### config.mk
export PLATFORM = ihp-sg13g2
export DESIGN_NAME = handshake_cmd_copy_master
export DESIGN_NICKNAME = d
export VERILOG_FILES = /design/src/rtl/handshake_cmd_copy_master_pkg.sv /design/src/rtl/handshake_cmd_copy_master.sv
export SDC_FILE = /design/constraint.sdc
export NUM_CORES = 1
export LEC_CHECK = 0
export BUFFER_PORTS_ARGS = -buffer_cell sg13g2_buf_2
export CAP_MARGIN = 20
export CORE_MARGIN = 35
export CORE_UTILIZATION = 50
export CTS_CLUSTER_SIZE = 6
export DETAILED_ROUTE_END_ITERATION = 12
export PLACE_DENSITY = 0.82
export SYNTH_ARGS = -nofsm -noshare
export SYNTH_HDL_FRONTEND = slang
export SYNTH_SLANG_ARGS = --single-unit
### constraint.sdc
create_clock -name clk -period 3.98 [get_ports clk]
set_clock_uncertainty 0.15 [all_clocks]
set_input_delay 0.398 -clock clk [delete_from_list [all_inputs] [get_ports clk]]
set_output_delay 0.398 -clock clk [all_outputs]
set_load 0.005 [all_outputs]
### src/rtl/handshake_cmd_copy_master_pkg.sv
// Shared widths, exception codes and FSM encoding for the A/B command copy master.
package handshake_cmd_copy_master_pkg;

    localparam int NCPU_AW   = 32;
    localparam int NCPU_DW   = 32;
    localparam int CPY_LEN_W = 16;

    localparam logic [1:0] EXC_NONE = 2'b00;

    localparam logic [NCPU_DW/8-1:0] WMSK_FULL = '1;

    typedef enum logic [2:0] {
        ST_IDLE,
        ST_RD_REQ,
        ST_RD_RESP,
        ST_WR_REQ,
        ST_WR_RESP,
        ST_FIN
    } state_t;

endpackage

### src/rtl/handshake_cmd_copy_master.sv
// DMA-style initiator: copies len words from src_addr to dst_addr over the A/B
// command handshake, one outstanding command at a time.
module handshake_cmd_copy_master
    import handshake_cmd_copy_master_pkg::*;
#(
    parameter int AW    = NCPU_AW,
    parameter int DW    = NCPU_DW,
    parameter int LEN_W = CPY_LEN_W
) (
    input  logic              clk,
    input  logic              rst_n,
    input  logic              start,
    input  logic [AW-1:0]     src_addr,
    input  logic [AW-1:0]     dst_addr,
    input  logic [LEN_W-1:0]  len,
    output logic              busy,
    output logic              done,
    output logic              err,
    output logic [1:0]        err_exc,
    output logic              AVALID,
    input  logic              AREADY,
    output logic [AW-1:0]     AADDR,
    output logic [DW/8-1:0]   AWMSK,
    output logic [DW-1:0]     ADATA,
    output logic [1:0]        AEXC,
    input  logic              BVALID,
    output logic              BREADY,
    input  logic [DW-1:0]     BDATA,
    input  logic [1:0]        BEXC
);

    state_t            r_state;
    state_t            w_next;
    logic [AW-1:0]     r_src;
    logic [AW-1:0]     r_dst;
    logic [LEN_W-1:0]  r_rem;
    logic [DW-1:0]     r_data;
    logic              r_err;
    logic [1:0]        r_err_exc;
    logic              w_in_resp;
    logic              w_bexc_err;

    assign w_in_resp  = (r_state == ST_RD_RESP) || (r_state == ST_WR_RESP);
    assign w_bexc_err = (BEXC != EXC_NONE);

    assign busy    = (r_state != ST_IDLE);
    assign err     = r_err;
    assign err_exc = r_err_exc;
    assign AEXC    = EXC_NONE;

    // State register
    always_ff @(posedge clk) begin
        if (!rst_n) begin
            r_state <= ST_IDLE;
        end else begin
            r_state <= w_next;
        end
    end

    // Next-state and A/B channel outputs, decoded purely from state so the
    // A-channel stays stable until the handshake completes
    always_comb begin
        w_next = r_state;
        AVALID = 1'b0;
        AADDR  = '0;
        AWMSK  = '0;
        ADATA  = '0;
        BREADY = 1'b0;
        done   = 1'b0;
        unique case (r_state)
            ST_IDLE: begin
                if (start) begin
                    w_next = (len == '0) ? ST_FIN : ST_RD_REQ;
                end
            end
            ST_RD_REQ: begin
                AVALID = 1'b1;
                AADDR  = r_src;
                if (AREADY) begin
                    w_next = ST_RD_RESP;
                end
            end
            ST_RD_RESP: begin
                BREADY = 1'b1;
                if (BVALID) begin
                    w_next = w_bexc_err ? ST_FIN : ST_WR_REQ;
                end
            end
            ST_WR_REQ: begin
                AVALID = 1'b1;
                AADDR  = r_dst;
                AWMSK  = '1;
                ADATA  = r_data;
                if (AREADY) begin
                    w_next = ST_WR_RESP;
                end
            end
            ST_WR_RESP: begin
                BREADY = 1'b1;
                if (BVALID) begin
                    if (w_bexc_err || (r_rem == LEN_W'(1))) begin
                        w_next = ST_FIN;
                    end else begin
                        w_next = ST_RD_REQ;
                    end
                end
            end
            ST_FIN: begin
                done   = 1'b1;
                w_next = ST_IDLE;
            end
            default: w_next = ST_IDLE;
        endcase
    end

    // Copy parameters, pointers, word counter, read data and sticky error
    always_ff @(posedge clk) begin
        if (!rst_n) begin
            r_src     <= '0;
            r_dst     <= '0;
            r_rem     <= '0;
            r_data    <= '0;
            r_err     <= 1'b0;
            r_err_exc <= EXC_NONE;
        end else if (r_state == ST_IDLE) begin
            if (start) begin
                r_src     <= {src_addr[AW-1:2], 2'b00};
                r_dst     <= {dst_addr[AW-1:2], 2'b00};
                r_rem     <= len;
                r_err     <= 1'b0;
                r_err_exc <= EXC_NONE;
            end
        end else if (w_in_resp && BVALID) begin
            if (w_bexc_err) begin
                r_err     <= 1'b1;
                r_err_exc <= BEXC;
            end else if (r_state == ST_RD_RESP) begin
                r_data <= BDATA;
            end else begin
                r_src <= r_src + AW'(4);
                r_dst <= r_dst + AW'(4);
                r_rem <= r_rem - LEN_W'(1);
            end
        end
    end

endmodule

* Yosys cells after proc, flatten, opt, wreduce, memory -nomap -nowiden
Index checks and enable logic that the tools add are counted.
** Cells by class
- Bitwise operators :: 2
- Equality and inequality tests :: 13
- Multiplexer cells :: 38
- Reductions and logical operators :: 15
- Add/sub/neg operators :: 3
** Operator list (number)
- $mux W32 :: 11
- $mux W16 :: 5
- $add A32 B3 Y32 const B :: 2
- $pmux W32 S2 :: 1
- $mux W3 :: 8
- $eq A16 B1 Y1 const B :: 1
- $logic_not A16 Y1 :: 1
- $sub A16 B1 Y16 const B :: 1
- $pmux W3 S5 :: 1
- $ne A2 B2 Y1 const B :: 5
- $mux W2 :: 4
- $reduce_and A4 Y1 :: 2
- $mux W1 :: 7
- $eq A3 B2 Y1 const B :: 2
- $eq A3 B3 Y1 const B :: 2
- $reduce_bool A2 Y1 :: 3
- $reduce_and A5 Y1 :: 1
- $mux W4 :: 1
- $ne A2 B1 Y1 const B :: 2
- $reduce_or A2 Y1 :: 2
- $eq A3 B1 Y1 const B :: 1
- $logic_not A3 Y1 :: 1
- $reduce_and A3 Y1 :: 1
- $reduce_bool A3 Y1 :: 1
- other kinds (3) :: 5
** Word-level totals
- Logic and storage cells :: 78
- Output and inout port bits :: 77
- Register bits after elaboration :: 118
- Input port bits :: 119

* Longest topological paths before layout
Gate-level depths: netlist (run 1).
- Depth after elaboration :: 5
- Gate-level depth with buffers :: 10
- Mapped depth without buffers :: 6

* Least setup slack after synthesis (run 1)
OpenSTA, ideal clock, no wires.
- Path kind :: register -> register
- Start point :: register r_dst[3]
- End point :: register r_dst[28]
- Cell stages (with the launch flop) :: 10
- Buffers on the path :: 3
- Data required time :: 3.713 ns
- Data arrival time :: 1.360 ns
- Setup slack :: 2.353 ns
- Setup time :: 0.117 ns
- Period minus slack after synthesis :: 1.627 ns
- Cell sequence :: dfrbpq_1 -> buf_8 -> nand4_1 -> buf_4 -> or4_1 -> buf_4 -> nor4_2 -> and3_1 -> mux2_1 -> a21o_1
** On the way
- Longest elaborated chain between the ends :: 5
** RTL lines
- start: declaration :: line handshake_cmd_copy_master.sv:35 : logic [AW-1:0] r_dst;
- start signal: assignment :: line handshake_cmd_copy_master.sv:128 : r_dst <= {dst_addr[AW-1:2], 2'b00};
- start signal: assignment :: line handshake_cmd_copy_master.sv:141 : r_dst <= r_dst + AW'(4);
- $add A32 B3 Y32 :: line handshake_cmd_copy_master.sv:141
- $mux W32 :: line handshake_cmd_copy_master.sv:137 : end else if (r_state == ST_RD_RESP) begin
- $mux W32 :: line handshake_cmd_copy_master.sv:134 : if (w_bexc_err) begin
- $mux W32 :: line handshake_cmd_copy_master.sv:133 : end else if (w_in_resp && BVALID) begin
- $mux W32 :: line handshake_cmd_copy_master.sv:125 : end else if (r_state == ST_IDLE) begin
Every way passes these cells. The select of a mux whose other input is x is not followed.
A chain may end at the register's enable or synchronous reset.

* Final worst setup path (run 1)
- Start point :: register r_state[2]
- End point :: output ADATA[10]
** On the way
- Longest elaborated chain between the ends :: 2
** RTL lines
- start: declaration :: line handshake_cmd_copy_master.sv:32 : state_t r_state;
- start signal: assignment :: line handshake_cmd_copy_master.sv:56 : r_state <= w_next;
- $eq A3 B2 Y1 :: line handshake_cmd_copy_master.sv:70 : unique case (r_state)
- $mux W32 :: line handshake_cmd_copy_master.sv:70
- end: declaration :: line handshake_cmd_copy_master.sv:24 : output logic [DW-1:0] ADATA,
Every way passes these cells.

==> results of run 1 <==
## final cells by class
type,instances,area share (%)
clock buffers,49,8.50
clock inverters,14,0.431
inverters,25,0.769
multi-input cells,763,40.1
flip-flops and latches,114,31.5
tie cells,118,4.84
repair buffers,289,13.8
## final timing paths
| path | from | end | cells past startpoint |
|---|---|---|---|
| max | r_state[2] | ADATA[10] | 7 |
| min | BDATA[5] | r_data[5] | 3 |
| max reg2reg | r_state[2] | r_dst[5] | 12 |
| min reg2reg | r_rem[15] | r_rem[15] | 2 |
## kinds of logic after synthesis
kind of cell,share of synthesized area (%)
buffers and inverters,8.03
other,0.105
AND/OR/NAND/NOR,28.8
multiplexers,1.45
XOR/XNOR,0.105
flip-flops,40.4
AO/OA/AOI/OAI,21.1
## report_power, final
| group | total (mW) | switching, mW | internal [mW] |
|---|---|---|---|
| Sequential | 1.80 | 0.0863 | 1.71 |
| Combinational | 0.669 | 0.416 | 0.253 |
| Clock | 1.68 | 0.481 | 1.20 |
## state kept, by name, summed over array words and instances (netlist names)
name	count
r_data	32
r_dst	30
r_src	30
r_rem	16
r_state	3
err_exc	2
err	1
## through the flow
stage                     worst slack (ns)  instance area (um2)
after global placement                1.54                16100
final                                 1.36                17700
after detailed placement              1.54                16100
after floorplan                       2.35                14700
after CTS                             1.35                17700
after global routing                  1.21                17700
## synth_stat cells (20+ instances only)
library cell    n  area share [%]
nand2_1       147             7.7
nand3_1        28             1.8
inv_1          25            0.99
o21ai_1       103             6.8
a22oi_1        49             3.8
and2_1         43             2.8
a21o_1         24             2.2
nor4_1         20             1.6
dfrbpq_1      114              40
nand2b_1       46             3.0
buf_1          87             4.6
nor2_1         87             4.6
nor3_1         20             1.3
a21oi_1       104             6.8
## worst max-delay path: stages, from the launching register on
cell and delay, ns:
dfrbpq_1 0.26, nand2b_1 0.33, nor2_1 0.33, buf_1 0.20, buf_1 0.20, buf_1 0.18, and2_1 0.12, buf_2 0.08
## routing by layer
metal   share of wire (%)  track usage, %  wire [um]  up-vias
Metal5              0.062               0         24        -
Metal2                 53            23.2      20200     3719
Metal4                5.3           0.180       2020        7
Metal1                  -               -          -     4193
Metal3                 42            13.4      16100      319
==> metrics.csv, run 1 <==
metric;value;unit
status;complete, but fails checks;
violations;fanout limit;
grt_max_degree;17;
ioPinCount;196;
n_fill_cell;1410;
portBuffers;187;
netlist_instances;1020;
gp_congestion;0.569;
dp_cells;1309;
drt_pre_antenna_iters;4;
cts_setup_buffers;0;
area_growth;28.1;%
setup_viol;0;
critPathArrivalTime;2.07;ns
wl_per_cell;28.0;um
multi_input_area;7110;um2
post_cts_resize_count;0;
total_power;4.15;mW
vdd_ir_drop_max;0.00500;V
slew_headroom;79.0;%
ant_nets;0;
leakagePower;681;nW
final_cell_mix;buf_2, nand2_1, dfrbpq_1, tiehi, a21oi_1;
grt_pass1_vias;7954;
drive_gt1_share;17.7;%
antenna_cells;0;
overflow;0;
end_kind;output pin;
hold_viol;0;
synth_seq_area_share;40.4;%
crit_fanout;8;
clk_latency;0.37;ns
drv_fanout;1;
grt_use_total;8.93;%
register_area;5580;um2
vias;8238;
start_kind;flip-flop;
hold_slack;0.0503;ns
tightest_slew;0.527;ns
fin_cells;1372;
clkSinkCount;114;
dp_hpwl;30.5;mm
core-area;27000;um2
rsz0062_at_grt;no;
yosys_warnings;1;
drc_errors;0;
grt_pass1_wl;56.5;mm
finalMaxSlewViolations;0;
cts_buffers;49;
die_h;236;um
pwr_density_cell;234;nW/um2
num_rows;43;
cts_root_buffer;buf_8;
cts_hold_buffers;0;
cts_tree;built;
max_clock_freq;381;MHz
fin_util;65.6;%
dieArea;55800;um2
tap_cells;0;
clock_path_buffers;3;
criticalPathCategory;reg2out;
start_util;51.2;%
fin_crit;2.62;ns
final.setup.tns;0;ns
cts.clk_slew.worst_paths;0.02;ns
fin_crit_sh;65.9;%
ys_types;33;
grt_antenna_before_repair;0;
cap_violations;0;
hold_class;in2reg;
final_common_cell;buf_2;
final_net_count;1479;
synthFlopType;dfrbpq_1;
cts-htree-levels;5;
syn_area_per_cell;13.5;um2
drt_iter0_drc;553;
r2r_slack;1.52;ns
ys_ff_latch;114;
via_per_inst;6.00;
cp_data_required_time;3.43;ns
die_width;236;um
wl;38.4;mm
synthesis.area;13800;um2
Note: power is estimated with default switching activity, not from simulation.
==> run 2: changes to the inputs <==
- PLACE_DENSITY: 0.82 -> 0.85
- clock period: 3.98 -> 2.28 ns (I/O delays scaled with it)
==> metrics.csv, run 2 (synthesized netlist as in run 1, its figures left out) <==
metric;value;unit;change
p_int;5.61;mW;+77%
placed_area;16200;um2;+0.72%
whs_path_depth;5;;+2
gp_congestion;0.571;;+0.47%
status;complete, but fails checks;;
rr_worst_depth;9;;-3
slew_headroom;76.3;%;-2.7 points
via_per_inst;6.17;;+2.7%
clk_latency;0.38;ns;about the same
dp_hpwl;30.8;mm;+1.1%
hold_viol;0;;unchanged
grt_pass1_vias;8450;;+6.2%
ant_nets;0;;unchanged
cpPeakStageDelay;0.26;ns;-0.07 ns
start_kind;flip-flop;;
antenna_cells;0;;unchanged
crit_fanout;8;;unchanged
path_cells;buf_1 -> inv_2 -> buf_1 -> buf_1 -> nand2_1 -> a21oi_1 -> buf_2;;
overflow;0;;unchanged
cts-htree-levels;5;;unchanged
grt_use_total;9.80;%;+0.87 points
cp-startpoint;r_state[1];;
wl_per_cell;28.9;um;+3.3%
die_width;236;um;unchanged
netSwitchingFraction;23.8;%;+0.10 points
final_net_count;1579;;+6.8%
reg2reg_from;r_state[1];;
design_area;19200;um2;+8.7%
reg.largest.list;r_data x32, r_dst x30, r_src x30;;
worst_slack;0.205;ns;-1.15 ns
violations;fanout limit;;
drt_pre_antenna_iters;7;;+3
vdd_ir_drop_max;0.0103;V;+110%
pwr_density_cell;383;nW/um2;+63%
max_clock_freq;482;MHz;
criticalPathCategory;reg2out;;
vias;9079;;+10%
top_register;r_data;;
min_from;src_addr[10];;
final.setup.tns;0;ns;unchanged
ioPinCount;196;;unchanged
die_h;236;um;unchanged
clockPowerShare;39.9;%;-0.6 points
final_cell_mix;buf_2, nand2_1, dfrbpq_1, tiehi, buf_1;;
cts_tree;built;;
num_rows;43;;unchanged
dieArea;55800;um2;unchanged
clock_path_buffers;3;;unchanged
finalMaxSlewViolations;0;;unchanged
clkSinkCount;114;;unchanged
path_common_cell;buf_1;;
r2r_end;r_src[6];;
critPathSlowestCell;dfrbpq_1;;
fin_crit_sh;91.0;%;
wl;42.6;mm;+11%
area_growth;39.3;%;
core-area;27000;um2;unchanged
critPathArrivalTime;1.70;ns;-0.37 ns
combPwrFrac;17.5;%;+1.4 points
grt_max_degree;17;;unchanged
leakagePower;627;nW;-8.0%
r2r_slack;0.30;ns;-1.22 ns
tap_cells;0;;unchanged
place_ws;0.361;ns;-1.18 ns
pwr-share-seq;42.6;%;-0.7 points
start_util;51.2;%;unchanged
final_common_cell;buf_2;;
fin_crit;2.08;ns;
setup_viol;0;;unchanged
drt_iter0_drc;724;;+31%
portBuffers;187;;unchanged
largest_reg_flops;32;;unchanged
cp_data_required_time;1.90;ns;-1.53 ns
cts_root_buffer;buf_8;;
n_fill_cell;1248;;-11%
grt_pass1_wl;62.2;mm;+10%
end_kind;output pin;;
cts.clk_slew.worst_paths;0.03;ns;about the same
drv_fanout;1;;unchanged
switching_power;1.75;mW;+78%
cap_violations;0;;unchanged
rsz0062_at_grt;no;;
hold_class;in2reg;;
tightest_slew;0.593;ns;+0.0665 ns
min_to;r_src[10];;
grt_antenna_before_repair;0;;unchanged
drive_gt1_share;17.0;%;-0.73 points
drc_errors;0;;unchanged
cts_buffers;49;;unchanged
-- run 2: cell count changes in the layout (fill, tap and decap cells not counted), sizes merged --
cell,delta
dlygate4sd3,+85
buf,+15
-- run 2: stage by stage --
step | total power, mW | hold slack [ns] | util [%] | cells
2_1_floorplan | 3.93 | 0.118 | - | 1136
3_3_place_gp | 4.26 | 0.130 | 60.1 | 1322
3_5_place_dp | 4.29 | 0.141 | 60.1 | 1322
4_1_cts | 7.32 | 0.00271 | 71.2 | 1470
5_1_grt | 7.64 | 0.00727 | 71.3 | 1472
6_report | 7.37 | 0.0230 | 71.3 | 1472
-- run 2: power groups by stage --
stage                     Combinational, mW  Clock, mW  Sequential [mW]
after global placement                 1.12          0             3.14
after CTS                              1.25       2.94             3.13
after floorplan                       0.854          0             3.08
after global routing                   1.41       3.07             3.15
after detailed placement               1.14          0             3.15
final                                  1.29       2.94             3.14
-- run 2: worst max path at each step --
stage / endpoint / slack, ns / depth (start not counted)
2_1_floorplan: r_dst[28] / 0.65 / 9
3_3_place_gp: ADATA[10] / 0.37 / 6
3_5_place_dp: r_data[7] / 0.36 / 8
4_1_cts: ADATA[7] / 0.11 / 6
5_1_grt: AADDR[19] / 0.03 / 7
6_report: AADDR[22] / 0.20 / 7
-- run 2: worst max-delay path, delay by kind of cell (launching register included) --
family	cells	cell delay, ns
and+or+nand+nor	1	0.08
buffers and inverters	5	0.87
AOI/OAI and AO/OA	1	0.11
DFF	1	0.26
-- run 2: timing repair --
item	4_1_cts	5_1_grt
setup buffers	0	2
gates resized for setup	1	1
cloned	0	0
endpoints found under the hold margin	84	0
pin swaps	0	1
endpoints found under the setup margin	8	35
hold buffers	85	0
-- run 2: area by class of cell --
class,count,area [um2],share of cell area [%]
tie cells,118,856,4.45
clock inverters,14,76.2,0.396
repair buffers,389,3970,20.7
multi-input cells,763,7110,36.9
inverters,25,138,0.717
flip-flops and latches,114,5580,29.0
clock buffers,49,1500,7.82
-- run 2: routing by layer --
metal / track usage, % / wire [um] / part of all wire (%) / vias up
Metal1: - / - / - / 4393
Metal2: 26.0 / 22100 / 52 / 4128
Metal3: 13.8 / 16800 / 40 / 552
Metal4: 0.719 / 3620 / 8.5 / 6
Metal5: 0 / 55 / 0.13 / -
==> run 3: changes to the inputs <==
- GPL_TIMING_DRIVEN: default -> 0
==> metrics.csv, run 3 (synthesized netlist as in run 1, its figures left out) <==
metric;value;unit;change
antenna_cells;0;;unchanged
start_kind;flip-flop;;
cp_data_required_time;2.34;ns;+0.44 ns
vias;9975;;+9.9%
violations;fanout limit;;
cts-htree-levels;5;;unchanged
final_net_count;1652;;+4.6%
routed.top_layer;Metal5;;
die_h;236;um;unchanged
leakagePower;600;nW;-4.3%
status;complete, but fails checks;;
cts_buffers;49;;unchanged
grt_pass1_wl;73.1;mm;+17%
tightest_slew;0.567;ns;-0.0260 ns
wl;51.3;mm;+20%
wl_per_cell;33.2;um;+15%
dieArea;55800;um2;unchanged
gp_congestion;0.569;;-0.44%
slew_headroom;77.4;%;+1.0 points
end_kind;flip-flop;;
num_rows;43;;unchanged
drv_fanout;1;;unchanged
wl_metal2;23.6;mm;+7.0%
criticalPathCategory;reg2reg;;
finalMaxSlewViolations;0;;unchanged
path_common_cell;buf_2;;
fin_cells;1545;;+5.0%
register_area;5580;um2;unchanged
largest_reg_flops;32;;unchanged
cts_tree;built;;
whs_path_depth;5;;unchanged
grt_antenna_before_repair;0;;unchanged
final.setup.tns;0;ns;unchanged
drt_pre_antenna_iters;5;;-2
critPathSlowestCell;buf_1;;
cts.clk_slew.worst_paths;0.02;ns;about the same
cap_violations;0;;unchanged
area_growth;43.9;%;
fin_crit_sh;96.8;%;+5.8 points
via_per_inst;6.46;;+4.7%
vdd_ir_drop_max;0.0209;V;+100%
clkSinkCount;114;;unchanged
wl_metal4;6.34;mm;+75%
overflow;0;;unchanged
dp_cells;1396;;+5.6%
grt_pass1_vias;9459;;+12%
multi_input_area;7110;um2;unchanged
reg.largest.list;r_data x32, r_dst x30, r_src x30;;
max_clock_freq;453;MHz;-6.0%
fin_crit;2.21;ns;+0.132 ns
rr_worst_depth;13;;+4
grt_max_degree;17;;unchanged
hold_class;in2reg;;
drt_iter0_drc;1037;;+43%
clk_latency;0.37;ns;about the same
die_width;236;um;unchanged
top_register;r_data;;
portBuffers;186;;-0.53%
ant_nets;0;;unchanged
pwr_density_cell;386;nW/um2;+0.77%
drc_errors;0;;unchanged
final_cell_mix;buf_2, buf_1, nand2_1;;
dp_hpwl;38.0;mm;+23%
start_util;51.2;%;unchanged
hold_slack;0.0195;ns;-0.00347 ns
grt_use_total;11.8;%;+2.0 points
n_fill_cell;1194;;-4.3%
worst_slack;0.0727;ns;-0.132 ns
cts_root_buffer;buf_8;;
place_ws;-0.245;ns;-0.606 ns
crit_fanout;8;;unchanged
clock_path_buffers;3;;unchanged
cpPeakStageDelay;0.22;ns;-0.04 ns
final_common_cell;buf_2;;
wl_metal3;20.8;mm;+24%
critPathArrivalTime;2.27;ns;+0.57 ns
drive_gt1_share;18.6;%;+1.7 points
core-area;27000;um2;unchanged
tap_cells;0;;unchanged
total_power;7.67;mW;+4.1%
hold_viol;0;;unchanged
setup_viol;0;;unchanged
ioPinCount;196;;unchanged
path_cells;buf_1 -> buf_2 -> or2_1 -> buf_1 -> nor2_1 -> buf_2 -> buf_2 -> buf_2 -> buf_2 -> buf_2 -> buf_1 -> nor2_1 -> nor4_1;;
[run 3: report_power, final]
group,switching (mW),internal (mW)
logic,0.999,0.612
registers,0.119,2.98
clock network,0.861,2.09
[run 3: per-stage QoR]
stage | area [um2] | utilization, %
6_report | 19900 | 73.6
2_1_floorplan | 14700 | -
3_3_place_gp | 16300 | 60.5
3_5_place_dp | 16900 | 62.5
4_1_cts | 19800 | 73.5
5_1_grt | 19900 | 73.6
[run 3: timing repair]
action | CTS | global route
pin swaps | 1 | 1
hold endpoints to repair | 81 | 0
setup buffers | 1 | 2
hold buffers | 83 | 0
gates resized for setup | 8 | 11
setup endpoints to repair | 40 | 80
[run 3: routing by layer]
metal	global-route usage [%]	vias to the layer above
Metal5	0.263	-
Metal4	1.56	60
Metal3	17.2	879
Metal2	29.8	4508
Metal1	-	4528
[run 3: worst max-delay path, delay by kind of cell, from the launching register on]
kind | cells | cell delay, ns
buffers and inverters | 9 | 1.30
flip-flops | 1 | 0.17
AND/OR/NAND/NOR | 4 | 0.43
[run 3: final timing paths]
| check | start | end | slack (ns) |
|---|---|---|---|
| worst min register to register | r_data[3] | r_data[3] | 0.15 |
| worst max-delay path | r_state[0] | r_dst[13] | 0.07 |
| worst max register to register | r_state[0] | r_dst[13] | 0.07 |
| worst min-delay path | len[9] | r_rem[9] | 0.02 |
[run 3: final cells by class]
| cell class | count | area share, % |
|---|---|---|
| tie | 118 | 4.31 |
| clock buffer | 49 | 7.57 |
| sequential | 114 | 28.1 |
| timing repair buffer | 346 | 18.3 |
| inverter | 25 | 0.694 |
| clock inverter | 14 | 0.383 |
| buffer | 116 | 4.89 |
| multi-input combinational | 763 | 35.8 |
